This run uses the ASAP7 PDK with modified .lib files. The gates' delay, capacitance and power values were changed, so the results differ from those of the original ASAP7. The other PDK files (.lef, .gds, wire RC) are unchanged.

## config.mk

```make
export PLATFORM = asap7
export DESIGN_NAME = control_unit
export DESIGN_NICKNAME = d
export VERILOG_FILES = /design/src/rtl/cpu_pkg.sv /design/src/rtl/instr_decoder.sv /design/src/rtl/control_unit.sv
export SDC_FILE = /design/constraint.sdc
export NUM_CORES = 1
export LEC_CHECK = 0
export ABC_AREA = 1
export BUFFER_PORTS_ARGS = -buffer_cell BUFx2_ASAP7_75t_R
export CAP_MARGIN = 20
export CELL_PAD_IN_SITES_DETAIL_PLACEMENT = 1
export CELL_PAD_IN_SITES_GLOBAL_PLACEMENT = 2
export CORE_ASPECT_RATIO = 1.25
export CORE_MARGIN = 1
export CORE_UTILIZATION = 27
export CORNER = WC
export CTS_CLUSTER_SIZE = 14
export DETAILED_ROUTE_END_ITERATION = 8
export GPL_TIMING_DRIVEN = 0
export MAX_ROUTING_LAYER = M5
export PLACE_DENSITY = 0.88
export SLEW_MARGIN = 5
export SYNTH_ARGS = -nofsm -noshare
export SYNTH_HDL_FRONTEND = slang
export SYNTH_SLANG_ARGS = --single-unit
export WC_NLDM_LIB_FILES = /design/modified/asap7sc7p5t_AO_RVT_SS_nldm_211120.lib /design/modified/asap7sc7p5t_INVBUF_RVT_SS_nldm_220122.lib /design/modified/asap7sc7p5t_OA_RVT_SS_nldm_211120.lib /design/modified/asap7sc7p5t_SIMPLE_RVT_SS_nldm_211120.lib /design/modified/asap7sc7p5t_SEQ_RVT_SS_nldm_220123.lib
```

## constraint.sdc

```tcl
# times in ps, capacitances in fF
create_clock -name clock -period 506 [get_ports clock]
set_input_delay 75.9 -clock clock [delete_from_list [all_inputs] [get_ports clock]]
set_output_delay 75.9 -clock clock [all_outputs]
set_load 1 [all_outputs]
```

## src/rtl/cpu_pkg.sv

```systemverilog
// Shared definitions for the hardwired control unit: opcodes, FSM states,
// instruction classes and the bundle of datapath strobes.
package cpu_pkg;

  localparam int DATA_W = 32;
  localparam int OP_W   = 5;

  localparam logic [4:0] OP_LD   = 5'd0;
  localparam logic [4:0] OP_LDI  = 5'd1;
  localparam logic [4:0] OP_ST   = 5'd2;
  localparam logic [4:0] OP_ADD  = 5'd3;
  localparam logic [4:0] OP_SHL  = 5'd11;
  localparam logic [4:0] OP_ADDI = 5'd12;
  localparam logic [4:0] OP_ORI  = 5'd14;
  localparam logic [4:0] OP_DIV  = 5'd15;
  localparam logic [4:0] OP_MUL  = 5'd16;
  localparam logic [4:0] OP_NEG  = 5'd17;
  localparam logic [4:0] OP_NOT  = 5'd18;
  localparam logic [4:0] OP_BR   = 5'd19;
  localparam logic [4:0] OP_JR   = 5'd20;
  localparam logic [4:0] OP_JAL  = 5'd21;
  localparam logic [4:0] OP_IN   = 5'd22;
  localparam logic [4:0] OP_OUT  = 5'd23;
  localparam logic [4:0] OP_MFHI = 5'd24;
  localparam logic [4:0] OP_MFLO = 5'd25;
  localparam logic [4:0] OP_HALT = 5'd27;

  typedef enum logic [3:0] {
    S_RST, S_T0, S_T1, S_T2, S_T3, S_T4, S_T5, S_T6, S_T7, S_HALT
  } state_t;

  typedef enum logic [3:0] {
    C_ALU3, C_ALU2, C_IMM, C_LDI, C_LD, C_ST, C_MULDIV, C_BR,
    C_JR, C_JAL, C_IN, C_OUT, C_MFHI, C_MFLO, C_NOP, C_HALT
  } class_t;

  typedef struct packed {
    logic gra, grb, grc, r_in, r_out, ba_out, c_out;
    logic pc_out, pc_in, inc_pc, ir_in, y_in, z_in, zlo_out, zhi_out;
    logic mar_in, mdr_in, mdr_out, read, write;
    logic hi_in, hi_out, lo_in, lo_out, con_in, inport_out, outport_in, r8_in;
  } ctrl_t;

  // Final execute step of each class; the FSM returns to T0 after it.
  function automatic state_t last_step(class_t c);
    case (c)
      C_ALU3, C_IMM, C_LDI: last_step = S_T5;
      C_ALU2, C_JAL:        last_step = S_T4;
      C_LD, C_ST:           last_step = S_T7;
      C_MULDIV, C_BR:       last_step = S_T6;
      default:              last_step = S_T3;
    endcase
  endfunction

  function automatic state_t succ(state_t s);
    case (s)
      S_T3:    succ = S_T4;
      S_T4:    succ = S_T5;
      S_T5:    succ = S_T6;
      S_T6:    succ = S_T7;
      default: succ = S_T0;
    endcase
  endfunction

endpackage

```

## src/rtl/instr_decoder.sv

```systemverilog
// Maps an opcode onto the execute-sequence class it shares with similar instructions.
module instr_decoder
  import cpu_pkg::*;
#(
  parameter int OP_W = 5
) (
  input  logic [OP_W-1:0] opcode,
  output class_t          cls
);

  always_comb begin
    cls = C_NOP;
    case (opcode) inside
      OP_LD:             cls = C_LD;
      OP_LDI:            cls = C_LDI;
      OP_ST:             cls = C_ST;
      [OP_ADD:OP_SHL]:   cls = C_ALU3;
      [OP_ADDI:OP_ORI]:  cls = C_IMM;
      OP_DIV, OP_MUL:    cls = C_MULDIV;
      OP_NEG, OP_NOT:    cls = C_ALU2;
      OP_BR:             cls = C_BR;
      OP_JR:             cls = C_JR;
      OP_JAL:            cls = C_JAL;
      OP_IN:             cls = C_IN;
      OP_OUT:            cls = C_OUT;
      OP_MFHI:           cls = C_MFHI;
      OP_MFLO:           cls = C_MFLO;
      OP_HALT:           cls = C_HALT;
      default:           cls = C_NOP;
    endcase
  end

endmodule

```

## src/rtl/control_unit.sv

```systemverilog
// Hardwired control unit: fetch T0-T2, per-class execute T3-T7, memory stalls,
// and stopping at instruction boundaries.
module control_unit
  import cpu_pkg::*;
#(
  parameter int DATA_W = 32,
  parameter int OP_W   = 5
) (
  input  logic              clock,
  input  logic              reset,
  input  logic [DATA_W-1:0] ir,
  input  logic              con_ff,
  input  logic              mem_done,
  input  logic              stop,
  output logic              gra, grb, grc, r_in, r_out, ba_out, c_out,
  output logic              pc_out, pc_in, inc_pc, ir_in, y_in, z_in, zlo_out, zhi_out,
  output logic              mar_in, mdr_in, mdr_out, read, write,
  output logic              hi_in, hi_out, lo_in, lo_out, con_in, inport_out, outport_in, r8_in,
  output logic [OP_W-1:0]   alu_op,
  output logic              run
);

  state_t          state, next;
  class_t          cls;
  ctrl_t           ctl;
  logic [OP_W-1:0] opcode;
  logic            mem_wait;
  logic            unused_ir;

  assign opcode    = ir[DATA_W-1 -: OP_W];
  assign unused_ir = ^ir[DATA_W-OP_W-1:0];

  instr_decoder #(.OP_W(OP_W)) u_dec (.opcode(opcode), .cls(cls));

  assign mem_wait = !mem_done &&
                    ((cls == C_LD && state == S_T6) || (cls == C_ST && state == S_T7));

  // Every path into T0 is an instruction boundary, where stop diverts to HALT.
  always_comb begin
    next = state;
    case (state)
      S_RST:  next = S_T0;
      S_T0:   next = S_T1;
      S_T1:   if (mem_done) next = S_T2;
      S_T2:   next = (cls == C_HALT) ? S_HALT : (cls == C_NOP) ? S_T0 : S_T3;
      S_HALT: next = S_HALT;
      default:
        if (!mem_wait) next = (state == last_step(cls)) ? S_T0 : succ(state);
    endcase
    if (next == S_T0 && stop) next = S_HALT;
  end

  always_ff @(posedge clock) begin
    if (reset) begin
      state <= S_RST;
      run   <= 1'b1;
    end else begin
      state <= next;
      run   <= (next != S_HALT);
    end
  end

  // Strobes follow the state register directly so execute steps see the IR loaded in T2.
  always_comb begin
    ctl    = '0;
    alu_op = '0;
    case (state)
      S_T0: begin
        ctl.pc_out = 1'b1; ctl.mar_in = 1'b1; ctl.inc_pc = 1'b1; ctl.z_in = 1'b1;
        alu_op = OP_ADD;
      end
      S_T1: begin
        ctl.zlo_out = 1'b1; ctl.pc_in = 1'b1; ctl.read = 1'b1; ctl.mdr_in = 1'b1;
      end
      S_T2: begin
        ctl.mdr_out = 1'b1; ctl.ir_in = 1'b1;
      end
      S_T3, S_T4, S_T5, S_T6, S_T7: begin
        alu_op = (cls == C_LD || cls == C_LDI || cls == C_ST || cls == C_BR) ? OP_ADD : opcode;
        case (cls)
          C_ALU3, C_IMM: begin
            case (state)
              S_T3: begin ctl.grb = 1'b1; ctl.r_out = 1'b1; ctl.y_in = 1'b1; end
              S_T4: begin
                if (cls == C_ALU3) begin ctl.grc = 1'b1; ctl.r_out = 1'b1; end
                else ctl.c_out = 1'b1;
                ctl.z_in = 1'b1;
              end
              S_T5: begin ctl.zlo_out = 1'b1; ctl.gra = 1'b1; ctl.r_in = 1'b1; end
              default: ;
            endcase
          end
          C_ALU2: begin
            case (state)
              S_T3: begin ctl.grb = 1'b1; ctl.r_out = 1'b1; ctl.z_in = 1'b1; end
              S_T4: begin ctl.zlo_out = 1'b1; ctl.gra = 1'b1; ctl.r_in = 1'b1; end
              default: ;
            endcase
          end
          C_LDI, C_LD, C_ST: begin
            case (state)
              S_T3: begin ctl.grb = 1'b1; ctl.ba_out = 1'b1; ctl.y_in = 1'b1; end
              S_T4: begin ctl.c_out = 1'b1; ctl.z_in = 1'b1; end
              S_T5: begin
                ctl.zlo_out = 1'b1;
                if (cls == C_LDI) begin ctl.gra = 1'b1; ctl.r_in = 1'b1; end
                else ctl.mar_in = 1'b1;
              end
              S_T6: begin
                if (cls == C_LD) begin ctl.read = 1'b1; ctl.mdr_in = 1'b1; end
                else begin ctl.gra = 1'b1; ctl.r_out = 1'b1; ctl.mdr_in = 1'b1; end
              end
              S_T7: begin
                if (cls == C_LD) begin ctl.mdr_out = 1'b1; ctl.gra = 1'b1; ctl.r_in = 1'b1; end
                else ctl.write = 1'b1;
              end
              default: ;
            endcase
          end
          C_MULDIV: begin
            case (state)
              S_T3: begin ctl.gra = 1'b1; ctl.r_out = 1'b1; ctl.y_in = 1'b1; end
              S_T4: begin ctl.grb = 1'b1; ctl.r_out = 1'b1; ctl.z_in = 1'b1; end
              S_T5: begin ctl.zlo_out = 1'b1; ctl.lo_in = 1'b1; end
              S_T6: begin ctl.zhi_out = 1'b1; ctl.hi_in = 1'b1; end
              default: ;
            endcase
          end
          C_BR: begin
            case (state)
              S_T3: begin ctl.gra = 1'b1; ctl.r_out = 1'b1; ctl.con_in = 1'b1; end
              S_T4: begin ctl.pc_out = 1'b1; ctl.y_in = 1'b1; end
              S_T5: begin ctl.c_out = 1'b1; ctl.z_in = 1'b1; end
              S_T6: begin ctl.zlo_out = con_ff; ctl.pc_in = con_ff; end
              default: ;
            endcase
          end
          C_JR:   if (state == S_T3) begin ctl.gra = 1'b1; ctl.r_out = 1'b1; ctl.pc_in = 1'b1; end
          C_JAL: begin
            if (state == S_T3) begin ctl.pc_out = 1'b1; ctl.r8_in = 1'b1; end
            if (state == S_T4) begin ctl.gra = 1'b1; ctl.r_out = 1'b1; ctl.pc_in = 1'b1; end
          end
          C_IN:   if (state == S_T3) begin ctl.inport_out = 1'b1; ctl.gra = 1'b1; ctl.r_in = 1'b1; end
          C_OUT:  if (state == S_T3) begin ctl.gra = 1'b1; ctl.r_out = 1'b1; ctl.outport_in = 1'b1; end
          C_MFHI: if (state == S_T3) begin ctl.hi_out = 1'b1; ctl.gra = 1'b1; ctl.r_in = 1'b1; end
          C_MFLO: if (state == S_T3) begin ctl.lo_out = 1'b1; ctl.gra = 1'b1; ctl.r_in = 1'b1; end
          default: ;
        endcase
      end
      default: ;
    endcase
  end

  assign {gra, grb, grc, r_in, r_out, ba_out, c_out} =
         {ctl.gra, ctl.grb, ctl.grc, ctl.r_in, ctl.r_out, ctl.ba_out, ctl.c_out};
  assign {pc_out, pc_in, inc_pc, ir_in, y_in, z_in, zlo_out, zhi_out} =
         {ctl.pc_out, ctl.pc_in, ctl.inc_pc, ctl.ir_in, ctl.y_in, ctl.z_in, ctl.zlo_out, ctl.zhi_out};
  assign {mar_in, mdr_in, mdr_out, read, write} =
         {ctl.mar_in, ctl.mdr_in, ctl.mdr_out, ctl.read, ctl.write};
  assign {hi_in, hi_out, lo_in, lo_out, con_in, inport_out, outport_in, r8_in} =
         {ctl.hi_in, ctl.hi_out, ctl.lo_in, ctl.lo_out, ctl.con_in, ctl.inport_out,
          ctl.outport_in, ctl.r8_in};

endmodule

```

## asap7_excerpts/config.mk

```make
# From asap7/config.mk (excerpt)
# The design's config.mk overrides what is set with ?=.
export DONT_USE_CELLS          = *x1p*_ASAP7* *xp*_ASAP7*
export DONT_USE_CELLS          += SDF* ICG*
export MIN_ROUTING_LAYER       ?= M2
export MIN_CLK_ROUTING_LAYER   ?= M4
export MAX_ROUTING_LAYER       ?= M7
```

## asap7_excerpts/tech.lef

```lef
# From asap7/lef/asap7_tech_1x_201209.lef (excerpt)
LAYER M1
  TYPE ROUTING ;
  DIRECTION VERTICAL ;
  PITCH 0.036 ;
  WIDTH 0.018 ;
END M1
LAYER M2
  TYPE ROUTING ;
  DIRECTION HORIZONTAL ;
  WIDTH 0.018 ;
  PITCH 0.045 0.036 ;
END M2
LAYER M3
  TYPE ROUTING ;
  DIRECTION VERTICAL ;
  PITCH 0.036 ;
  WIDTH 0.018 ;
END M3
LAYER M4
  TYPE ROUTING ;
  DIRECTION HORIZONTAL ;
  PITCH 0.048 ;
  WIDTH 0.024 ;
END M4
LAYER M5
  TYPE ROUTING ;
  DIRECTION VERTICAL ;
  PITCH 0.048 ;
  WIDTH 0.024 ;
END M5
LAYER M6
  TYPE ROUTING ;
  DIRECTION HORIZONTAL ;
  PITCH 0.064 ;
  WIDTH 0.032 ;
END M6
LAYER M7
  TYPE ROUTING ;
  DIRECTION VERTICAL ;
  PITCH 0.064 ;
  WIDTH 0.032 ;
  TYPE ROUTING ;
  DIRECTION VERTICAL ;
END M7
# From asap7/lef/asap7sc7p5t_28_R_1x_220121a.lef (excerpt)
SITE asap7sc7p5t
  CLASS CORE ;
  SIZE 0.054 BY 0.270 ;
END asap7sc7p5t
```

## asap7_excerpts/setRC.tcl

```tcl
# From asap7/setRC.tcl (excerpt)
# Resistance in kohm and capacitance in fF, per um of wire. Final timing uses extracted values instead.
set_layer_rc -layer M2 -resistance 4.62311E-02 -capacitance 1.84542E-01
set_layer_rc -layer M3 -resistance 3.63251E-02 -capacitance 1.53955E-01
set_layer_rc -layer M4 -resistance 2.03083E-02 -capacitance 1.89434E-01
set_layer_rc -layer M5 -resistance 1.93005E-02 -capacitance 1.71593E-01
set_layer_rc -layer M6 -resistance 1.18619E-02 -capacitance 1.76146E-01
set_layer_rc -layer M7 -resistance 1.25311E-02 -capacitance 1.47030E-01
set_wire_rc -signal -resistance 3.23151E-02 -capacitance 1.73323E-01
set_wire_rc -clock -resistance 5.13971E-02 -capacitance 1.44549E-01
```

## asap7_excerpts/modified/cells.lib

```liberty
/* Modified .lib (not the original ASAP7 values) */
/* An excerpt, not the whole library; the values are the modified ones that the flow read. Cells:
   for some kinds of gate, the type with the most total area after synthesis (run 1). It also covers
   part of the worst setup path after layout (run 1). Delay tables are given for some arcs of that
   path, cut to the rows and columns near its slews and loads. Of an arc's conditions, only those
   that set its delay on the path are kept. Further tables are examples, with their first few index
   points only. Units and nominal conditions, the same in each file, are given once. Everything else
   is left out. */
/* /design/modified/asap7sc7p5t_AO_RVT_SS_nldm_211120.lib (modified) */
library (asap7sc7p5t_AO_RVT_SS_nldm_211120) {
  delay_model : table_lookup;
  capacitive_load_unit (1,ff);
  leakage_power_unit : "1pW";
  time_unit : "1ps";
  voltage_unit : "1V";
  nom_voltage : 0.63;
  lu_table_template (delay_template_7x7_x1) {
    variable_1 : input_net_transition;
    variable_2 : total_output_net_capacitance;
  }
  cell (AO21x1_ASAP7_75t_R) {
    area : 0.08748;
    leakage_power () {
      value : 1164.77;
    }
    pin (Y) {
      direction : output;
      function : "(A1 * A2) + (B)";
      timing () {
        related_pin : "B";
        timing_sense : positive_unate;
        timing_type : combinational;
        when : "(!A1 * A2)";
        cell_rise (delay_template_7x7_x1) {
          index_1 ("20, 40");
          index_2 ("1.44, 2.88");
          values ( \
            "32.0217, 42.1463", \
            "38.1668, 48.303" \
          );
        }
      }
    }
    pin (A1) {
      direction : input;
      capacitance : 0.560812;
    }
    pin (A2) {
      direction : input;
      capacitance : 0.575795;
    }
    pin (B) {
      direction : input;
      capacitance : 0.576764;
    }
  }
}
/* /design/modified/asap7sc7p5t_INVBUF_RVT_SS_nldm_220122.lib (modified) */
library (asap7sc7p5t_INVBUF_RVT_SS_nldm_211120) {
  lu_table_template (delay_template_7x7_x1) {
    variable_1 : input_net_transition;
    variable_2 : total_output_net_capacitance;
  }
  power_lut_template (power_template_7x7_x1) {
    variable_1 : input_transition_time;
    variable_2 : total_output_net_capacitance;
  }
  cell (BUFx12f_ASAP7_75t_R) {
    area : 0.26244;
    leakage_power () {
      value : 8826.01;
    }
    pin (Y) {
      direction : output;
      function : "A";
    }
    pin (A) {
      direction : input;
      capacitance : 2.13227;
    }
  }
  cell (BUFx2_ASAP7_75t_R) {
    area : 0.0729;
    pin (Y) {
      direction : output;
      function : "A";
      timing () {
        related_pin : "A";
        timing_sense : positive_unate;
        timing_type : combinational;
        cell_fall (delay_template_7x7_x1) {
          index_1 ("5, 10, 20");
          index_2 ("1.44, 2.88, 5.76, 11.52");
          values ( \
            "24.9212, 29.1036, 36.2132, 49.2287", \
            "26.408, 30.577, 37.6967, 50.7254", \
            "29.6626, 33.8463, 40.9565, 54.0083" \
          );
        }
      }
    }
    pin (A) {
      direction : input;
      capacitance : 0.49637;
    }
  }
  cell (INVx1_ASAP7_75t_R) {
    area : 0.04374;
    leakage_power () {
      value : 572.798;
    }
    pin (Y) {
      direction : output;
      function : "!A";
      internal_power () {
        related_pin : "A";
        rise_power (power_template_7x7_x1) {
          index_1 ("5, 10");
          index_2 ("0.72, 1.44");
          values ( \
            "0.0680737, 0.0691245", \
            "0.0661277, 0.0676256" \
          );
        }
      }
    }
    pin (A) {
      direction : input;
      capacitance : 0.758183;
    }
  }
  cell (INVx2_ASAP7_75t_R) {
    area : 0.05832;
    pin (Y) {
      direction : output;
      function : "!A";
      timing () {
        related_pin : "A";
        timing_sense : negative_unate;
        timing_type : combinational;
        cell_fall (delay_template_7x7_x1) {
          index_1 ("10, 20, 40");
          index_2 ("2.88, 5.76");
          values ( \
            "10.1405, 15.6314", \
            "13.1008, 18.5727", \
            "17.8094, 24.5779" \
          );
        }
      }
    }
    pin (A) {
      direction : input;
      capacitance : 1.45326;
    }
  }
}
/* /design/modified/asap7sc7p5t_OA_RVT_SS_nldm_211120.lib (modified) */
library (asap7sc7p5t_OA_RVT_SS_nldm_211120) {
  lu_table_template (delay_template_7x7_x1) {
    variable_1 : input_net_transition;
    variable_2 : total_output_net_capacitance;
  }
  cell (OAI21x1_ASAP7_75t_R) {
    area : 0.11664;
    leakage_power () {
      value : 1317.35;
    }
    pin (Y) {
      direction : output;
      function : "(!A1 * !A2) + (!B)";
      timing () {
        related_pin : "A1";
        timing_sense : negative_unate;
        timing_type : combinational;
        cell_rise (delay_template_7x7_x1) {
          index_1 ("5, 10");
          index_2 ("0.72, 1.44, 2.88");
          values ( \
            "16.3211, 21.3714, 31.3169", \
            "17.8447, 22.8711, 32.8881" \
          );
        }
      }
    }
    pin (A1) {
      direction : input;
      capacitance : 1.19276;
    }
    pin (A2) {
      direction : input;
      capacitance : 1.01427;
    }
    pin (B) {
      direction : input;
      capacitance : 1.35437;
    }
  }
}
/* /design/modified/asap7sc7p5t_SIMPLE_RVT_SS_nldm_211120.lib (modified) */
library (asap7sc7p5t_SIMPLE_RVT_SS_nldm_211120) {
  lu_table_template (delay_template_7x7_x1) {
    variable_1 : input_net_transition;
    variable_2 : total_output_net_capacitance;
  }
  power_lut_template (power_template_7x7_x1) {
    variable_1 : input_transition_time;
    variable_2 : total_output_net_capacitance;
  }
  cell (AND3x1_ASAP7_75t_R) {
    area : 0.08748;
    leakage_power () {
      value : 844.368;
    }
    pin (Y) {
      direction : output;
      function : "(A * B * C)";
      timing () {
        related_pin : "B";
        timing_sense : positive_unate;
        timing_type : combinational;
        cell_fall (delay_template_7x7_x1) {
          index_1 ("20, 40");
          index_2 ("0.72, 1.44, 2.88");
          values ( \
            "29.3634, 33.7832, 41.8493", \
            "36.2129, 40.7526, 48.8384" \
          );
        }
      }
    }
    pin (A) {
      direction : input;
      capacitance : 0.619995;
    }
    pin (B) {
      direction : input;
      capacitance : 0.57758;
    }
    pin (C) {
      direction : input;
      capacitance : 0.576688;
    }
  }
  cell (NAND2x1_ASAP7_75t_R) {
    area : 0.08748;
    leakage_power () {
      value : 581.343;
    }
    pin (Y) {
      direction : output;
      function : "(!A) + (!B)";
      internal_power () {
        related_pin : "B";
        rise_power (power_template_7x7_x1) {
          index_1 ("5, 10");
          index_2 ("0.72, 1.44, 2.88");
          values ( \
            "0.0898037, 0.0926127, 0.094656", \
            "0.0861155, 0.0896326, 0.0920686" \
          );
        }
      }
    }
    pin (A) {
      direction : input;
      capacitance : 0.952646;
    }
    pin (B) {
      direction : input;
      capacitance : 0.952177;
    }
  }
  cell (NAND2x2_ASAP7_75t_R) {
    area : 0.1458;
    pin (Y) {
      direction : output;
      function : "(!A) + (!B)";
      timing () {
        related_pin : "B";
        timing_sense : negative_unate;
        timing_type : combinational;
        cell_rise (delay_template_7x7_x1) {
          index_1 ("20, 40, 80");
          index_2 ("1.44, 2.88, 5.76");
          values ( \
            "14.8734, 18.8966, 26.9604", \
            "19.5458, 24.8451, 33.1672", \
            "26.065, 33.1814, 44.3909" \
          );
        }
      }
    }
    pin (A) {
      direction : input;
      capacitance : 1.84496;
    }
    pin (B) {
      direction : input;
      capacitance : 1.96828;
    }
  }
  cell (NOR2x1_ASAP7_75t_R) {
    area : 0.08748;
    leakage_power () {
      value : 1054.97;
    }
    pin (Y) {
      direction : output;
      function : "(!A * !B)";
      timing () {
        related_pin : "B";
        timing_sense : negative_unate;
        timing_type : combinational;
        cell_fall (delay_template_7x7_x1) {
          index_1 ("40, 80");
          index_2 ("0.72, 1.44, 2.88");
          values ( \
            "25.9531, 32.5101, 42.7514", \
            "35.1463, 44.3781, 58.4322" \
          );
        }
      }
    }
    pin (A) {
      direction : input;
      capacitance : 1.00602;
    }
    pin (B) {
      direction : input;
      capacitance : 1.02255;
    }
  }
  cell (OR3x1_ASAP7_75t_R) {
    area : 0.08748;
    leakage_power () {
      value : 865.253;
    }
    pin (Y) {
      direction : output;
      function : "(A) + (B) + (C)";
      internal_power () {
        related_pin : "C";
        rise_power (power_template_7x7_x1) {
          index_1 ("5, 10, 20");
          index_2 ("0.72, 1.44, 2.88");
          values ( \
            "0.0677233, 0.0701524, 0.0720683", \
            "0.0663696, 0.0687995, 0.0708444", \
            "0.06305, 0.0650952, 0.0672511" \
          );
        }
      }
    }
    pin (A) {
      direction : input;
      capacitance : 0.648031;
    }
    pin (B) {
      direction : input;
      capacitance : 0.602866;
    }
    pin (C) {
      direction : input;
      capacitance : 0.60348;
    }
  }
  cell (OR3x2_ASAP7_75t_R) {
    area : 0.10206;
    pin (Y) {
      direction : output;
      function : "(A) + (B) + (C)";
      timing () {
        related_pin : "A";
        timing_sense : positive_unate;
        timing_type : combinational;
        cell_fall (delay_template_7x7_x1) {
          index_1 ("20, 40, 80");
          index_2 ("1.44, 2.88, 5.76");
          values ( \
            "41.6364, 46.5878, 54.3988", \
            "45.6184, 50.5613, 58.3656", \
            "54.2836, 59.2426, 67.0234" \
          );
        }
      }
    }
    pin (A) {
      direction : input;
      capacitance : 0.648693;
    }
    pin (B) {
      direction : input;
      capacitance : 0.600337;
    }
    pin (C) {
      direction : input;
      capacitance : 0.635189;
    }
  }
}
/* /design/modified/asap7sc7p5t_SEQ_RVT_SS_nldm_220123.lib (modified) */
library (asap7sc7p5t_SEQ_RVT_SS_nldm_220123) {
  lu_table_template (delay_template_7x7) {
    variable_1 : input_net_transition;
    variable_2 : total_output_net_capacitance;
  }
  cell (DFFHQNx1_ASAP7_75t_R) {
    area : 0.2916;
    leakage_power () {
      value : 2644.52;
    }
    pin (QN) {
      direction : output;
      function : "IQN";
      timing () {
        related_pin : "CLK";
        timing_sense : non_unate;
        timing_type : rising_edge;
        cell_rise (delay_template_7x7) {
          index_1 ("5, 10, 20");
          index_2 ("0.72, 1.44");
          values ( \
            "57.1816, 63.5238", \
            "58.6814, 65.0193", \
            "61.736, 68.0698" \
          );
        }
      }
    }
    pin (CLK) {
      direction : input;
      capacitance : 0.594029;
    }
    pin (D) {
      direction : input;
      capacitance : 0.697886;
    }
    ff (IQN,IQNN) {
      clocked_on : "CLK";
      next_state : "!D";
    }
  }
}
```

Results with the modified .lib:
# [Word-level counts from Yosys, hierarchy flattened]
# Memories as Yosys holds them, arrays and structs flattened.
# Cells that the tools add are included.
[totals] n_memories=1 in_bits=37 ff_bits=5 word_cells=158 out_inout_bits=34 romBits=64
[op_classes] muxes=83 eq_ne=41 reduce_logical=27 n_lt_le_gt_ge=4
[mem_list] name="(name not given)" depth=16 word_bits=4 read_ports=1 rd_clocked_by_memory_dff=0 wr=0 line="cpu_pkg.sv:46" text="case (c)"
[op_table] cell="$mux W4" count=21
[op_table] cell="$eq A5 B5 Y1 const B" count=11
[op_table] cell="$eq A4 B4 Y1 const B" count=10
[op_table] cell="$mux W1" count=34
[op_table] cell="$eq A4 B3 Y1 const B" count=8
[op_table] cell="$pmux W1 S2" count=13
[op_table] cell="$pmux W4 S5" count=1
[op_table] cell="$eq A4 B2 Y1 const B" count=4
[op_table] cell="$pmux W4 S4" count=1
[op_table] cell="$eq A4 B1 Y1 const B" count=3
[op_table] cell="$reduce_or A6 Y1" count=2
[op_table] cell="$le A5 B4 Y1 const B" count=2
[op_table] cell="$mux W5" count=2
[op_table] cell="$pmux W5 S2" count=1
[op_table] cell="$reduce_or A2 Y1" count=5
[op_table] cell="$reduce_or A5 Y1" count=2
[op_table] cell="$mux W9" count=1
[op_table] cell="$pmux W1 S3" count=3
[op_table] cell="$logic_not A4 Y1" count=2
[op_table] cell="$pmux W1 S4" count=2
[op_table] cell="$mux W7" count=1
[op_table] cell="$reduce_or A7 Y1" count=1
[op_table] cell="$logic_and A1 B1 Y1" count=6
[op_table] cell="$pmux W2 S3" count=1
[op_table] cell="other kinds (14)" count=18

# [Longest topological paths before layout]
# Gate-level depths: netlist (run 1).
[depth] ltp_word=30 ltp_mapped=17

# [Hierarchy]
# Synthesis (run 1) repeated with hierarchy kept, for this count alone.
[unflattened] cells_unflattened=228 area_unflattened_um2=22.351
[modules_own_cells] module="control_unit" cells_each=193 n_inst=1 area_each_um2=18.954
[modules_own_cells] module="instr_decoder" cells_each=35 n_inst=1 area_each_um2=3.397

# [Worst setup path before layout (run 1)]
# Ideal clock, no wire load.
[synth_timing] kind="input -> register" from="input ir[27]" to="register run" stages=13 arrival_time_ps=422.6 t_required_ps=481.1 path_buffers=1 slack_ps=58.5 setup_ps=24.9 cell_sequence="BUFx6f -> NAND2x2 -> INVx2 -> OR3x1 -> NAND2x2 -> NOR2x1 -> NAND2x1 -> NAND3x1 -> NAND3x2 -> AOI21x1 -> NAND3x1 -> AOI211x1 -> NAND2x1"
[synth_via] elab_chain_len=27
[synth_rtl] element="start: declaration" line="control_unit.sv:11" text="input logic [DATA_W-1:0] ir,"
[synth_rtl] element="$eq A5 B5 Y1 (no source line)"
[synth_rtl] element="$mux W1" line="instr_decoder.sv:13" text="case (opcode) inside"
[synth_rtl] element="$mux W4 (13 in a row)" line="instr_decoder.sv:13"
[synth_rtl] element="$mux W4 *" line="instr_decoder.sv:13"
[synth_rtl] element="$mem_v2 Z16 W4"
[synth_rtl] element="$mux W4" line="control_unit.sv:48" text="if (!mem_wait) next = (state == last_step(cls)) ? S_T0 : succ(state);"
[synth_rtl] element="$mux W4" line="control_unit.sv:41" text="case (state)"
[synth_rtl] element="$eq A4 B4 Y1" line="control_unit.sv:48"
[synth_rtl] element="$mux W4 (2 in a row)" line="control_unit.sv:48"
[synth_rtl] element="$pmux W4 S5 *" line="control_unit.sv:41"
[synth_rtl] element="$eq A4 B1 Y1" line="control_unit.sv:50" text="if (next == S_T0 && stop) next = S_HALT;"
[synth_rtl] element="$logic_and A1 B1 Y1" line="control_unit.sv:50"
[synth_rtl] element="$mux W4 *" line="control_unit.sv:50"
[synth_rtl] element="$ne A4 B4 Y1 *" line="control_unit.sv:59" text="run <= (next != S_HALT);"
[synth_rtl] element="end signal: assignment" line="control_unit.sv:59"
[synth_rtl] element="end: declaration" line="control_unit.sv:20" text="output logic run"
# Mark *: on every way between the ends. The rest lies on a longest branch, timed or not. The select of a mux whose other input is x is not followed.
# A chain may end at the register's enable or synchronous reset.

# [Worst setup path in the final report (run 1)]
[layout_timing] from="input ir[28]" to="output gra"
[layout_via] elab_chain_len=21
[layout_rtl] element="$eq A5 B5 Y1 (no source line)"
[layout_rtl] element="$mux W1" line="instr_decoder.sv:13"
[layout_rtl] element="$mux W4 (13 in a row)" line="instr_decoder.sv:13"
[layout_rtl] element="$mux W4 *" line="instr_decoder.sv:13"
[layout_rtl] element="$eq A4 B3 Y1 or $eq A4 B2 Y1 (tied branches)"
[layout_rtl] element="$mux W1, on equally long branches" line="control_unit.sv:114, control_unit.sv:106, control_unit.sv:110"
[layout_rtl] element="$pmux W1 S3" line="control_unit.sv:101" text="case (state)"
[layout_rtl] element="$pmux W1 S4 *" line="control_unit.sv:80" text="case (cls)"
[layout_rtl] element="$mux W7 *" line="control_unit.sv:67" text="case (state)"
[layout_rtl] element="end: declaration" line="control_unit.sv:15" text="output logic gra, grb, grc, r_in, r_out, ba_out, c_out,"
# Mark *: on every way between the ends. The rest lies on a longest branch, timed or not.

# [Use of the excerpt's cells after synthesis (run 1)]
[synth_cells_by_type] cell_type="NAND2x1" count=31 area_um2=2.712
[synth_cells_by_type] cell_type="INVx1" count=42 area_um2=1.837
[synth_cells_by_type] cell_type="NAND2x2" count=11 area_um2=1.604
[synth_cells_by_type] cell_type="OR3x1" count=17 area_um2=1.487
[synth_cells_by_type] cell_type="DFFHQNx1" count=5 area_um2=1.458
[synth_cells_by_type] cell_type="AO21x1" count=16 area_um2=1.400
[synth_cells_by_type] cell_type="AND3x1" count=11 area_um2=0.962
[synth_cells_by_type] cell_type="NOR2x1" count=9 area_um2=0.787
[synth_cells_by_type] cell_type="BUFx12f" count=2 area_um2=0.525
[synth_cells_by_type] cell_type="INVx2" count=9 area_um2=0.525
[synth_cells_by_type] cell_type="OAI21x1" count=3 area_um2=0.350
[synth_cells_by_type] cell_type="BUFx2" count=3 area_um2=0.219
[synth_cells_by_type] cell_type="OR3x2" count=2 area_um2=0.204
[synth_cells_by_type] cell_type="types not in the excerpt (18)" count=56 area_um2=7.144
[synth_cells_by_type] cell_type="all cells" count=217 area_um2=21.214

# [Slew, load and delay along the final worst setup path (run 1)]
# With extracted wires. A load is pins plus wire; the timer also models wire resistance, so a delay can differ from the table's value at that load.
[layout_path_start] kind="input -> output" port_arrival_ps=75.9
[layout_path_arcs] cell_type="BUFx2" pins="A->Y" edges="fall->fall" input_wire_delay_ps=0.0 input_slew_ps=0.1 fanout=4 load_fF=6.69 cell_delay_ps=36.6 out_arrival_ps=112.6
[layout_path_arcs] cell_type="NAND2x2" pins="B->Y" edges="fall->rise" input_wire_delay_ps=0.4 input_slew_ps=37.7 fanout=3 load_fF=4.76 cell_delay_ps=29.4 out_arrival_ps=142.4
[layout_path_arcs] cell_type="INVx2" pins="A->Y" edges="rise->fall" input_wire_delay_ps=0.3 input_slew_ps=38.1 fanout=5 load_fF=4.37 cell_delay_ps=20.6 out_arrival_ps=163.3
[layout_path_arcs] cell_type="OR3x2" pins="A->Y" edges="fall->fall" input_wire_delay_ps=0.3 input_slew_ps=24.4 fanout=3 load_fF=4.90 cell_delay_ps=52.8 out_arrival_ps=216.4
[layout_path_arcs] cell_type="NAND2x2" pins="B->Y" edges="fall->rise" input_wire_delay_ps=0.2 input_slew_ps=32.9 fanout=3 load_fF=2.52 cell_delay_ps=21.5 out_arrival_ps=238.1
[layout_path_arcs] cell_type="AO21x1" pins="B->Y" edges="rise->rise" input_wire_delay_ps=0.1 input_slew_ps=25.1 fanout=2 load_fF=2.28 cell_delay_ps=39.3 out_arrival_ps=277.5
[layout_path_arcs] cell_type="NOR2x1" pins="B->Y" edges="rise->fall" input_wire_delay_ps=0.4 input_slew_ps=42.7 fanout=1 load_fF=0.62 cell_delay_ps=25.6 out_arrival_ps=303.4
[layout_path_arcs] cell_type="AND3x1" pins="B->Y" edges="fall->fall" input_wire_delay_ps=0.0 input_slew_ps=30.6 fanout=1 load_fF=0.83 cell_delay_ps=33.6 out_arrival_ps=337.1
[layout_path_arcs] cell_type="OR5x1" pins="B->Y" edges="fall->fall" input_wire_delay_ps=0.1 input_slew_ps=15.7 fanout=1 load_fF=0.62 cell_delay_ps=49.5 out_arrival_ps=386.7
[layout_path_arcs] cell_type="BUFx2" pins="A->Y" edges="fall->fall" input_wire_delay_ps=0.0 input_slew_ps=18.8 fanout=1 load_fF=1.38 cell_delay_ps=29.0 out_arrival_ps=415.8
[layout_capture] arrival_time_ps=415.9 t_required_ps=430.1 slack_ps=14.2

Results with the modified .lib:
==> results of run 1 <==
==> cell usage after synthesis <==
cell type	n	area, µm²
AOI21x1	7	0.816
OR5x1	2	0.233
NAND2x2	11	1.60
AO22x1	1	0.131
AOI211x1	1	0.175
OR3x2	2	0.204
BUFx3	2	0.175
AND2x2	10	0.875
OR4x1	1	0.102
NOR2x1	9	0.787
NOR2x2	2	0.292
DFFHQNx1	5	1.46
OA21x2	3	0.306
AO221x1	1	0.146
INVx1	42	1.84
OAI22x1	2	0.292
INVx3	1	0.0729
OR3x1	17	1.49
AND4x1	2	0.204
AO21x1	16	1.40
BUFx12f	2	0.525
NAND2x1	31	2.71
OR2x2	2	0.175
NAND3x1	12	1.92
INVx2	9	0.525
BUFx6f	2	0.292
OAI21x1	3	0.350
AO32x1	3	0.350
BUFx2	3	0.219
NAND3x2	2	0.583
AND3x1	11	0.962
==> stage by stage <==
stage               power (µW)  util [%]
finish                    91.6      35.4
global route              96.8      35.4
global placement          80.7      34.1
floorplan                 65.1         -
CTS                       92.6      35.3
detailed placement        81.7      34.1
==> layout make-up <==
class / count / area, µm² / share of cell area (%)
inverter: 52 / 2.45 / 9.03
timing repair buffer: 45 / 3.37 / 12.4
multi-input combinational: 151 / 16.2 / 59.9
buffer: 9 / 1.21 / 4.46
tap: 72 / 2.10 / 7.74
clock buffer: 4 / 0.306 / 1.13
sequential: 5 / 1.46 / 5.37
==> cell usage in the layout (no fill, tap or decap) <==
| master | count |
|---|---|
| AO221x1 | 1 |
| OR3x2 | 3 |
| INVx3 | 1 |
| AND3x1 | 11 |
| AND4x1 | 2 |
| NAND3x1 | 12 |
| OAI22x1 | 2 |
| OA21x2 | 3 |
| INVx2 | 10 |
| AND2x2 | 10 |
| NOR2x1 | 8 |
| NAND2x2 | 12 |
| OAI21x1 | 3 |
| DFFHQNx1 | 5 |
| OR5x1 | 2 |
| NAND2x1 | 30 |
| AOI21x1 | 7 |
| AO21x1 | 16 |
| AOI211x1 | 1 |
| AO32x1 | 3 |
| NOR2x2 | 3 |
| BUFx2 | 45 |
| BUFx12f | 2 |
| AO22x1 | 1 |
| OR4x1 | 1 |
| OR2x2 | 2 |
| OR3x1 | 16 |
| BUFx6f | 2 |
| INVx1 | 41 |
| NAND3x2 | 2 |
| BUFx3 | 9 |
==> power by group through the flow <==
stage,registers (µW),clock network (µW),logic [µW]
finish,9.51,8.50,73.6
global route,9.73,8.96,78.1
CTS,9.54,8.61,74.4
detailed placement,9.49,0,72.2
global placement,9.44,0,71.3
floorplan,9.33,0,55.7
==> state kept, by name (all words and copies together), names as in the netlist <==
name	count
run	1
state	4
==> logic make-up after synthesis <==
family,after synthesis,synth area share (%)
DFF,5,6.87
and+or+nand+nor,114,57.3
buffers and inverters,61,17.2
AOI/OAI and AO/OA,37,18.7
==> layer usage <==
metal,part of all wire (%),GRT usage (%)
M3,55,14.8
M5,2.7,1.31
M2,36,11.5
M6,0,-
M7,0,-
M4,5.7,1.03
==> worst max path at each step <==
stage | start | to | depth (start not counted)
final | ir[28] | gra | 10
after global routing | ir[28] | gra | 12
after CTS | ir[28] | gra | 10
after detailed placement | ir[28] | run | 16
after global placement | ir[28] | run | 16
after floorplan | ir[27] | run | 13
==> what timing repair did <==
action	in CTS	in global routing
endpoints found under the setup margin	9	1
hold buffers	0	0
setup buffers	5	1
resized for setup	2	2
pin swaps	2	1
==> flow_summary_export.csv, run 1 <==
group,metric,value,unit
setup_path,path_max_fanout,5,
setup_path,r2r_setup_slack,40,ps
setup_path,r2r_end,"state[3]",
floorplan,core-area,76.6,µm²
power,p_int,34.7,µW
clock_tree,ctsRootBufferMaster,"BUFx2",
detailed_routing,vias_per_cell,5.62,
clock_tree,clockBufferDepth,2,
yosys,ys_seq_area_share,6.87,%
sta,setup_viol,0,
floorplan,ios,71,
final_layout,nets,304,
power,clockPowerShare,9.3,%
detailed_routing,vias,1899,
placement,placement.io_buffers,39,
detailed_routing,ant_nets,0,
detailed_routing,wl_m2,211,µm
final_layout,diodes,0,
final_layout,design_area,27.1,µm²
setup_path,rr_worst_depth,14,
power,comb_power_share,80.3,%
clock_tree,numClockSinks,5,
detailed_routing,first_iter_violations,30,
flow_run,drv_cap,0,
detailed_routing,wl_per_cell,1.72,µm
placement,dp_hpwl,491,µm
clock_tree,clkTransAtPathRegs,19,ps
power,seqPwrFrac,10.4,%
final_layout,stdcell_count,338,
sta,final.setup.worst_slack,14.2,ps
global_routing,grt_max_degree,11,
setup_path,cp_top_family,"simple AND/OR/NAND/NOR gates",
setup_path,critPathLaunchType,"input pin",
sta,tns,0,ps
power,p_sw_share,61.9,%
sta,min_period_over_period,97.2,%
floorplan,initial_core_util,27.7,%
yosys,syn_nets,254,
detailed_routing,first_pass_iters,3,
sta,tightest_slew,109,ps
yosys,netlist_area,21.2,µm²
floorplan,die_w,9.93,µm
setup_path,crit_arrival,416,ps
detailed_routing,m4WireLength,33,µm
placement,place.gp.congestion,0.610,
setup_path,timing.rr.start,"state[0]",
detailed_routing,drc,0,
setup_path,slowest_stage,"OR3x2",
sta,fin_crit,492,ps
setup_path,cpPeakStageDelay,53,ps
yosys,ys_types,31,
final_layout,fill_cells,532,
setup_path,path_buf_inv,3,
floorplan,die_area,118,µm²
sta,slew-limit-headroom,66.0,%
power,p_switching,56.7,µW
power,p_leak,0.254,µW
floorplan,num_rows,36,
sta,finalHoldViolCount,0,
setup_path,path_cells,"BUFx2, NAND2x2, INVx2, OR3x2, NAND2x2, AO21x1, NOR2x1, AND3x1, OR5x1, BUFx2",
sta,hold_ws,50.2,ps
yosys,synthCells,217,
setup_path,required,430,ps
floorplan,die_h,11.9,µm
clock_tree,cts_tree,"done",
global_routing,grt_pass1_wl,909,µm
setup_path,crit_type,"input pin to output port",
global_routing,grt-ovfl-total,0,
worst_hold_path,holdPathEnd,"state[2]",
clock_tree,h-tree-depth,1,
global_routing,grt_use_total,7.85,%
detailed_routing,routed_wl,582,µm
yosys,yosysWarnings,1,
global_routing,first_global_vias,1968,
detailed_routing,wl_m3,320,µm
outcome,outcome,"complete, no violations",
final_layout,syn_to_final_growth,27.9,%
worst_hold_path,hold_path_depth,2,
placement,placed_area,26.2,µm²
sta,finClkSkew,2.48,ps
placement,post-place-ws,4.79,ps
final_layout,layout-drive-gt1-share,39.1,%
worst_hold_path,hp-start,"reset",
power,powerDensity,3380,mW/mm²
sta,rsz0062_at_grt,"false",
yosys,synth-seq-cells,5,
power,peakVddDrop,0.760,mV
placement,place_inst,328,
clock_tree,numCtsBuffers,3,
setup_path,endpoint_kind,"output port",
clock_tree,worstSkewPairLatency,47,ps
sta,drv_slew,0,
worst_hold_path,hp-class,"input pin to register",
sta,timing.fmax,2030,MHz
yosys,synth_area_per_cell,0.0978,µm²
Power figures use the tool's default switching activity.
==> run 2, diff against run 1 <==
CORE_UTILIZATION = 28   (was 27)
CTS_BUF_LIST = BUFx2_ASAP7_75t_R BUFx4_ASAP7_75t_R BUFx8_ASAP7_75t_R   (was unset)
PLACE_DENSITY = 0.91   (was 0.88)
Results with the modified .lib:
==> run 2 against run 1 <==
  * Fmax is 0.85% higher
  * Core utilization is 2.0 points higher
  * Critical path depth is 3 lower
  * Final area is 0.70% higher
  * Clock skew is 0.25 ps higher
  * Hold slack better by 0.91 ps
  * Total power is 0.90% higher
==> flow_summary_export.csv, run 2 (synthesized netlist as in run 1, its figures left out) <==
group,metric,value,unit
sta,tns,0,ps
power,powerDensity,3380,mW/mm²
detailed_routing,first_iter_violations,35,
global_routing,grt-ovfl-total,0,
final_layout,syn_to_final_growth,28.8,%
clock_tree,h-tree-depth,1,
sta,fin_crit,488,ps
global_routing,grt_max_degree,11,
placement,placed_area,26.1,µm²
floorplan,die_area,115,µm²
final_layout,design_area,27.3,µm²
detailed_routing,wl_per_cell,1.69,µm
setup_path,critPathLaunchType,"register",
global_routing,grt_pass1_wl,905,µm
clock_tree,numClockSinks,5,
setup_path,endpoint,"r_in",
final_layout,regMostFlops,"state",
placement,place.gp.congestion,0.609,
setup_path,endpoint_kind,"output port",
global_routing,use_m2,12.0,%
clock_tree,ctsRootBufferMaster,"BUFx2",
setup_path,crit_path_start,"state[0]",
sta,tightest_slew,103,ps
clock_tree,cts_tree,"done",
setup_path,crit_arrival,412,ps
detailed_routing,ant_nets,0,
final_layout,reg_top3,"state x4, run x1",
placement,dp_hpwl,486,µm
setup_path,r2r_setup_slack,37,ps
detailed_routing,first_pass_iters,3,
worst_hold_path,hp-start,"reset",
global_routing,grt_use_total,7.88,%
sta,finClkSkew,2.74,ps
flow_run,drv_cap,0,
global_routing,grtUsagem4,0.875,%
final_layout,final_common_cell,"BUFx2",
final_layout,nets,306,
worst_hold_path,hp-class,"input pin to register",
setup_path,r2r_end,"state[3]",
detailed_routing,routed_wl,572,µm
sta,setup_viol,0,
floorplan,die_w,9.79,µm
sta,min_period_over_period,96.4,%
global_routing,use_m3,14.4,%
final_layout,layout-drive-gt1-share,39.2,%
global_routing,first_global_vias,1927,
sta,slew-limit-headroom,67.7,%
final_layout,diodes,0,
clock_tree,numCtsBuffers,3,
sta,timing.fmax,2050,MHz
floorplan,num_rows,35,
sta,finalHoldViolCount,0,
power,p_leak,0.259,µW
detailed_routing,drc,0,
final_layout,largest_reg_flops,4,
clock_tree,clkTransAtPathRegs,19,ps
final_layout,fill_cells,522,
floorplan,core-area,73.0,µm²
final_layout,layout_common_cells,"44 x BUFx2, 41 x INVx1, 30 x NAND2x1",
sta,drv_slew,0,
outcome,outcome,"complete, no violations",
global_routing,grt-busiest-layer,"M3",
clock_tree,clockBufferDepth,2,
detailed_routing,vias,1904,
power,peakVddDrop,0.757,mV
setup_path,rr_worst_depth,14,
placement,placement.io_buffers,39,
floorplan,initial_core_util,29.1,%
floorplan,die_h,11.7,µm
setup_path,path_max_fanout,10,
setup_path,required,430,ps
power,fin_total_pwr,92.4,µW
floorplan,ios,71,
setup_path,crit_type,"register to output port",
setup_path,timing.rr.start,"state[0]",
sta,rsz0062_at_grt,"false",
detailed_routing,vias_per_cell,5.63,
clock_tree,worstSkewPairLatency,48,ps
## run 2: what timing repair did
action	4_1_cts	5_1_grt
setup buffers	3	5
cloned	0	0
setup endpoints to repair	8	1
pin swaps	2	2
hold buffers	0	0
resized for setup	2	2
## run 2: area by class of cell
class | count | area [µm²] | area share, %
Buffer | 9 | 1.21 | 4.43
Clock buffer | 4 | 0.321 | 1.17
Inverter | 52 | 2.45 | 8.96
Multi-Input combinational cell | 151 | 16.2 | 59.4
Sequential cell | 5 | 1.46 | 5.34
Tap cell | 70 | 2.04 | 7.47
Timing Repair Buffer | 47 | 3.62 | 13.2
## run 2: worst min path at each step
stage / cells past startpoint / end / slack, ps
3_5_place_dp: 2 / state[3] / 103
6_report: 2 / state[2] / 51
3_3_place_gp: 2 / state[3] / 103
5_1_grt: 2 / state[2] / 51
4_1_cts: 2 / state[2] / 51
2_1_floorplan: 1 / state[2] / 71
## run 2: per-layer routing
| metal | routed length, µm | vias to the layer above |
|---|---|---|
| M1 | - | 794 |
| M2 | 218 | 998 |
| M3 | 305 | 85 |
| M4 | 26 | 27 |
| M5 | 21 | 0 |
| M6 | 0 | 0 |
| M7 | 0 | - |
## run 2: critical path, stage by stage, from the launching register on
cell and delay [ps]:
DFFHQNx1 60, BUFx3 39, NAND2x1 38, NOR2x1 47, BUFx2 54, AND4x1 42
OR5x1 53, BUFx2 28
## run 2: stage by stage
stage          cells  utilization, %  worst slack [ps]  hold slack, ps
3_3_place_gp     326            35.8              7.63             103
3_5_place_dp     326            35.8              3.83             103
2_1_floorplan    217               -              58.5            71.0
4_1_cts          333            36.8              7.04            51.1
5_1_grt          338            37.4              3.87            51.2
6_report         338            37.4              18.3            51.2
## run 2: power breakdown
part	internal (µW)	switching, µW	total, µW
clock network	4.59	4.16	8.75
logic	23.5	50.7	74.4
registers	7.78	1.49	9.28
==> run 3, diff against run 2 <==
--- a/config.mk
+++ b/config.mk
@@ -6,5 +6,4 @@
 export NUM_CORES = 1
 export LEC_CHECK = 0
-export ABC_AREA = 1
 export BUFFER_PORTS_ARGS = -buffer_cell BUFx2_ASAP7_75t_R
 export CAP_MARGIN = 20
@@ -13,5 +12,5 @@
 export CORE_ASPECT_RATIO = 1.25
 export CORE_MARGIN = 1
-export CORE_UTILIZATION = 28
+export CORE_UTILIZATION = 26
 export CORNER = WC
 export CTS_BUF_LIST = BUFx2_ASAP7_75t_R BUFx4_ASAP7_75t_R BUFx8_ASAP7_75t_R
@@ -20,5 +19,5 @@
 export GPL_TIMING_DRIVEN = 0
 export MAX_ROUTING_LAYER = M5
-export PLACE_DENSITY = 0.91
+export PLACE_DENSITY = 0.9
 export SLEW_MARGIN = 5
 export SYNTH_ARGS = -nofsm -noshare
==> constraint.sdc (replaced) <==
# times in ps, capacitances in fF
create_clock -name clock -period 506 [get_ports clock]
set_input_delay 101.2 -clock clock [delete_from_list [all_inputs] [get_ports clock]]
set_output_delay 101.2 -clock clock [all_outputs]
set_load 1 [all_outputs]
Results with the modified .lib:
==> run 3 against run 2 <==
  * Clock power decreased by 6.2%
  * Critical path depth increased by 2
  * Synthesized area decreased by 16%
  * Largest power group unchanged
  * Combinational power decreased by 28%
  * Total power decreased by 24%
  * Hold slack improved by 49 ps
  * Fmax decreased by 3.4%
  * Highest routed layer unchanged
==> flow_summary_export.csv, run 3 <==
group,metric,value,unit
setup_path,path_buf_inv,4,
global_routing,grt_use_total,9.01,%
placement,place.gp.congestion,0.605,
yosys,synth-compound-area-share,34.5,%
yosys,netlist_area,17.7,µm²
setup_path,cpPeakStageDelay,75,ps
clock_tree,numCtsBuffers,3,
setup_path,crit_arrival,404,ps
clock_tree,cts_tree,"done",
sta,finClkSkew,3.53,ps
floorplan,die_area,105,µm²
setup_path,path_cells,"BUFx6f, BUFx6f, INVx2, AND2x2, AND3x4, AND2x4, OR3x1, OR3x1, BUFx2",
yosys,async_flop_share,0,%
final_layout,design_area,27.1,µm²
final_layout,stdcell_count,318,
placement,placement.io_buffers,42,
final_layout,layout-drive-gt1-share,56.0,%
setup_path,endpoint_kind,"output port",
detailed_routing,ant_nets,0,
power,p_switching,37.6,µW
yosys,synth_comb_area_leader,"simple AND/OR/NAND/NOR gates",
floorplan,die_h,11.2,µm
final_layout,diodes,0,
final_layout,syn_to_final_growth,53.0,%
clock_tree,cts_hold_repair.buffers,0,
yosys,ys.flop_type,"DFFHQNx1",
yosys,yosys.area_share.simple,44.6,%
power,p_leak,0.308,µW
clock_tree,worstSkewPairLatency,50,ps
yosys,syn_nets,217,
floorplan,core-area,65.4,µm²
sta,tns,0,ps
power,powerDensity,2580,mW/mm²
setup_path,cp_top_family,"simple AND/OR/NAND/NOR gates",
yosys,synthXorXnorAreaFrac,0.905,%
sta,setup_viol,0,
final_layout,nets,290,
yosys,synth_area_per_cell,0.0985,µm²
yosys,yosys-top-cells-area,"AND2x2 12%, AO21x1 11%, AND3x1 11%",
detailed_routing,wl_per_cell,1.89,µm
detailed_routing,first_pass_iters,4,
detailed_routing,first_iter_violations,53,
sta,slew-limit-headroom,67.1,%
yosys,synth_common_cells,"24 x AND2x2, 23 x AO21x1, 22 x AND3x1, 16 x INVx1, 14 x BUFx2",
worst_hold_path,hp-start,"reset",
detailed_routing,vias,1998,
setup_path,rr_worst_depth,10,
yosys,ys_types,27,
worst_hold_path,hold_path_depth,3,
clock_tree,numClockSinks,5,
final_layout,reg_top3,"state x4, run x1",
sta,rsz0062_at_grt,"true",
sta,drv_slew,0,
setup_path,r2r_setup_slack,50,ps
floorplan,die_w,9.39,µm
sta,min_period_over_period,99.8,%
power,comb_power_share,77.1,%
final_layout,final_common_cell,"BUFx2",
yosys,yosysWarnings,1,
clock_tree,ctsRootBufferMaster,"BUFx2",
worst_hold_path,hp-class,"input pin to register",
power,p_sw_share,53.8,%
global_routing,first_global_vias,1950,
detailed_routing,routed_wl,600,µm
detailed_routing,drc,0,
setup_path,timing.rr.start,"state[3]",
flow_run,drv_cap,0,
power,p_int,32.0,µW
clock_tree,clockBufferDepth,2,
detailed_routing,wl_m3,298,µm
placement,place_inst,288,
floorplan,initial_core_util,27.1,%
yosys,synth_top_area_cell,"AND2x2",
global_routing,grt_pass1_wl,945,µm
clock_tree,clkTransAtPathRegs,23,ps
sta,finalHoldViolCount,0,
yosys,ys_seq_area_share,8.22,%
outcome,outcome,"complete, no violations",
placement,dp_hpwl,446,µm
setup_path,crit_type,"register to output port",
final_layout,utilization,41.4,%
sta,fin_crit,505,ps
yosys,synth_fa_ha_area_share,0,%
global_routing,grt_max_degree,20,
placement,placed_area,22.7,µm²
detailed_routing,vias_per_cell,6.28,
global_routing,grt-ovfl-total,0,
final_layout,largest_reg_flops,4,
clock_tree,h-tree-depth,1,
setup_path,path_max_fanout,4,
setup_path,critPathLaunchType,"register",
setup_path,required,405,ps
sta,timing.fmax,1980,MHz
yosys,synth-seq-cells,5,
power,peakVddDrop,0.469,mV
yosys,synth_top_area_share,11.8,%
sta,hold_ws,100,ps
yosys,synth.most_common_cell,"AND2x2",
floorplan,num_rows,33,
setup_path,slowest_stage,"DFFHQNx1",
final_layout,regMostFlops,"state",
setup_path,r2r_end,"run",
final_layout,layout_common_cells,"48 x BUFx2, 26 x BUFx3, 23 x AO21x1",
detailed_routing,wl_m2,244,µm
worst_hold_path,holdPathEnd,"state[2]",
floorplan,ios,71,
detailed_routing,m4WireLength,42,µm
power,seqPwrFrac,11.2,%
yosys,synthCells,180,
sta,tightest_slew,105,ps
power,clockPowerShare,11.7,%
[run 3: cell types whose count changed in the layout (fill, tap and decap cells not counted), sizes merged, moves of 4 or more]
cell   delta
AND3     +11
BUF      +28
NAND2    -37
NAND3    -13
NOR2      -4
AND2     +14
AO21      +7
INV      -35
OR3      -10
AND4      +8
OA211     +8
[run 3: layout make-up]
cell class                      count  area [µm²]
Clock inverter                      1      0.0583
Inverter                           16       0.773
Sequential cell                     5        1.46
Multi-Input combinational cell    142        15.1
Buffer                             15        1.75
Fill cell                         469        38.3
Tap cell                           66        1.92
Clock buffer                        3       0.219
Timing Repair Buffer               70        5.82
[run 3: worst max path at each step]
stage	start	endpoint	cells after the start
global placement	ir[29]	pc_in	8
finish	state[3]	r_in	9
floorplan	ir[27]	r_out	7
CTS	state[3]	r_in	9
global route	state[0]	r_in	9
detailed placement	ir[29]	pc_in	8
[run 3: worst reg2reg max path, stage by stage (launching register included)]
cell	delay, ps
DFFHQNx1	76
BUFx6f	34
BUFx6f	25
BUFx3	26
BUFx3	28
OR3x1	36
AO221x1	48
OR4x1	49
BUFx6f	30
AO221x1	54
OR4x1	46
[run 3: kinds of logic (layout without fill, tap and decap cells)]
logic type / count (synthesis) / after routing
xor+xnor: 1 / 1
buf+inv: 33 / 105
flops: 5 / 5
compound gates: 54 / 54
simple gates: 87 / 87
[run 3: power by group through the flow]
stage | logic (µW) | clock network [µW] | registers, µW
after floorplan | 32.4 | 0 | 7.89
after global placement | 43.1 | 0 | 8.24
after detailed placement | 43.3 | 0 | 8.22
after CTS | 52.3 | 8.45 | 7.82
after global routing | 56.7 | 8.97 | 7.92
final | 53.9 | 8.21 | 7.80
[run 3: through the flow]
| step | total power, µW | setup WS, ps |
|---|---|---|
| after detailed placement | 51.5 | -75.6 |
| after global routing | 73.6 | -7.35 |
| after global placement | 51.3 | -76.8 |
| after floorplan | 40.3 | 13.1 |
| after CTS | 68.6 | 0.792 |
| final | 69.9 | 0.941 |
[run 3: timing repair]
item,CTS,global route
pin swaps,7,8
endpoints found under the hold margin,0,0
setup endpoints to repair,22,5
resized for setup,45,5
setup buffers,21,7
[run 3: metal layers]
layer	vias up	global-route usage [%]	part of all wire (%)
M5	0	1.38	2.5
M1	798	-	-
M7	-	-	0
M3	113	14.3	50
M6	0	-	0
M4	22	1.13	7.0
M2	1065	16.4	41
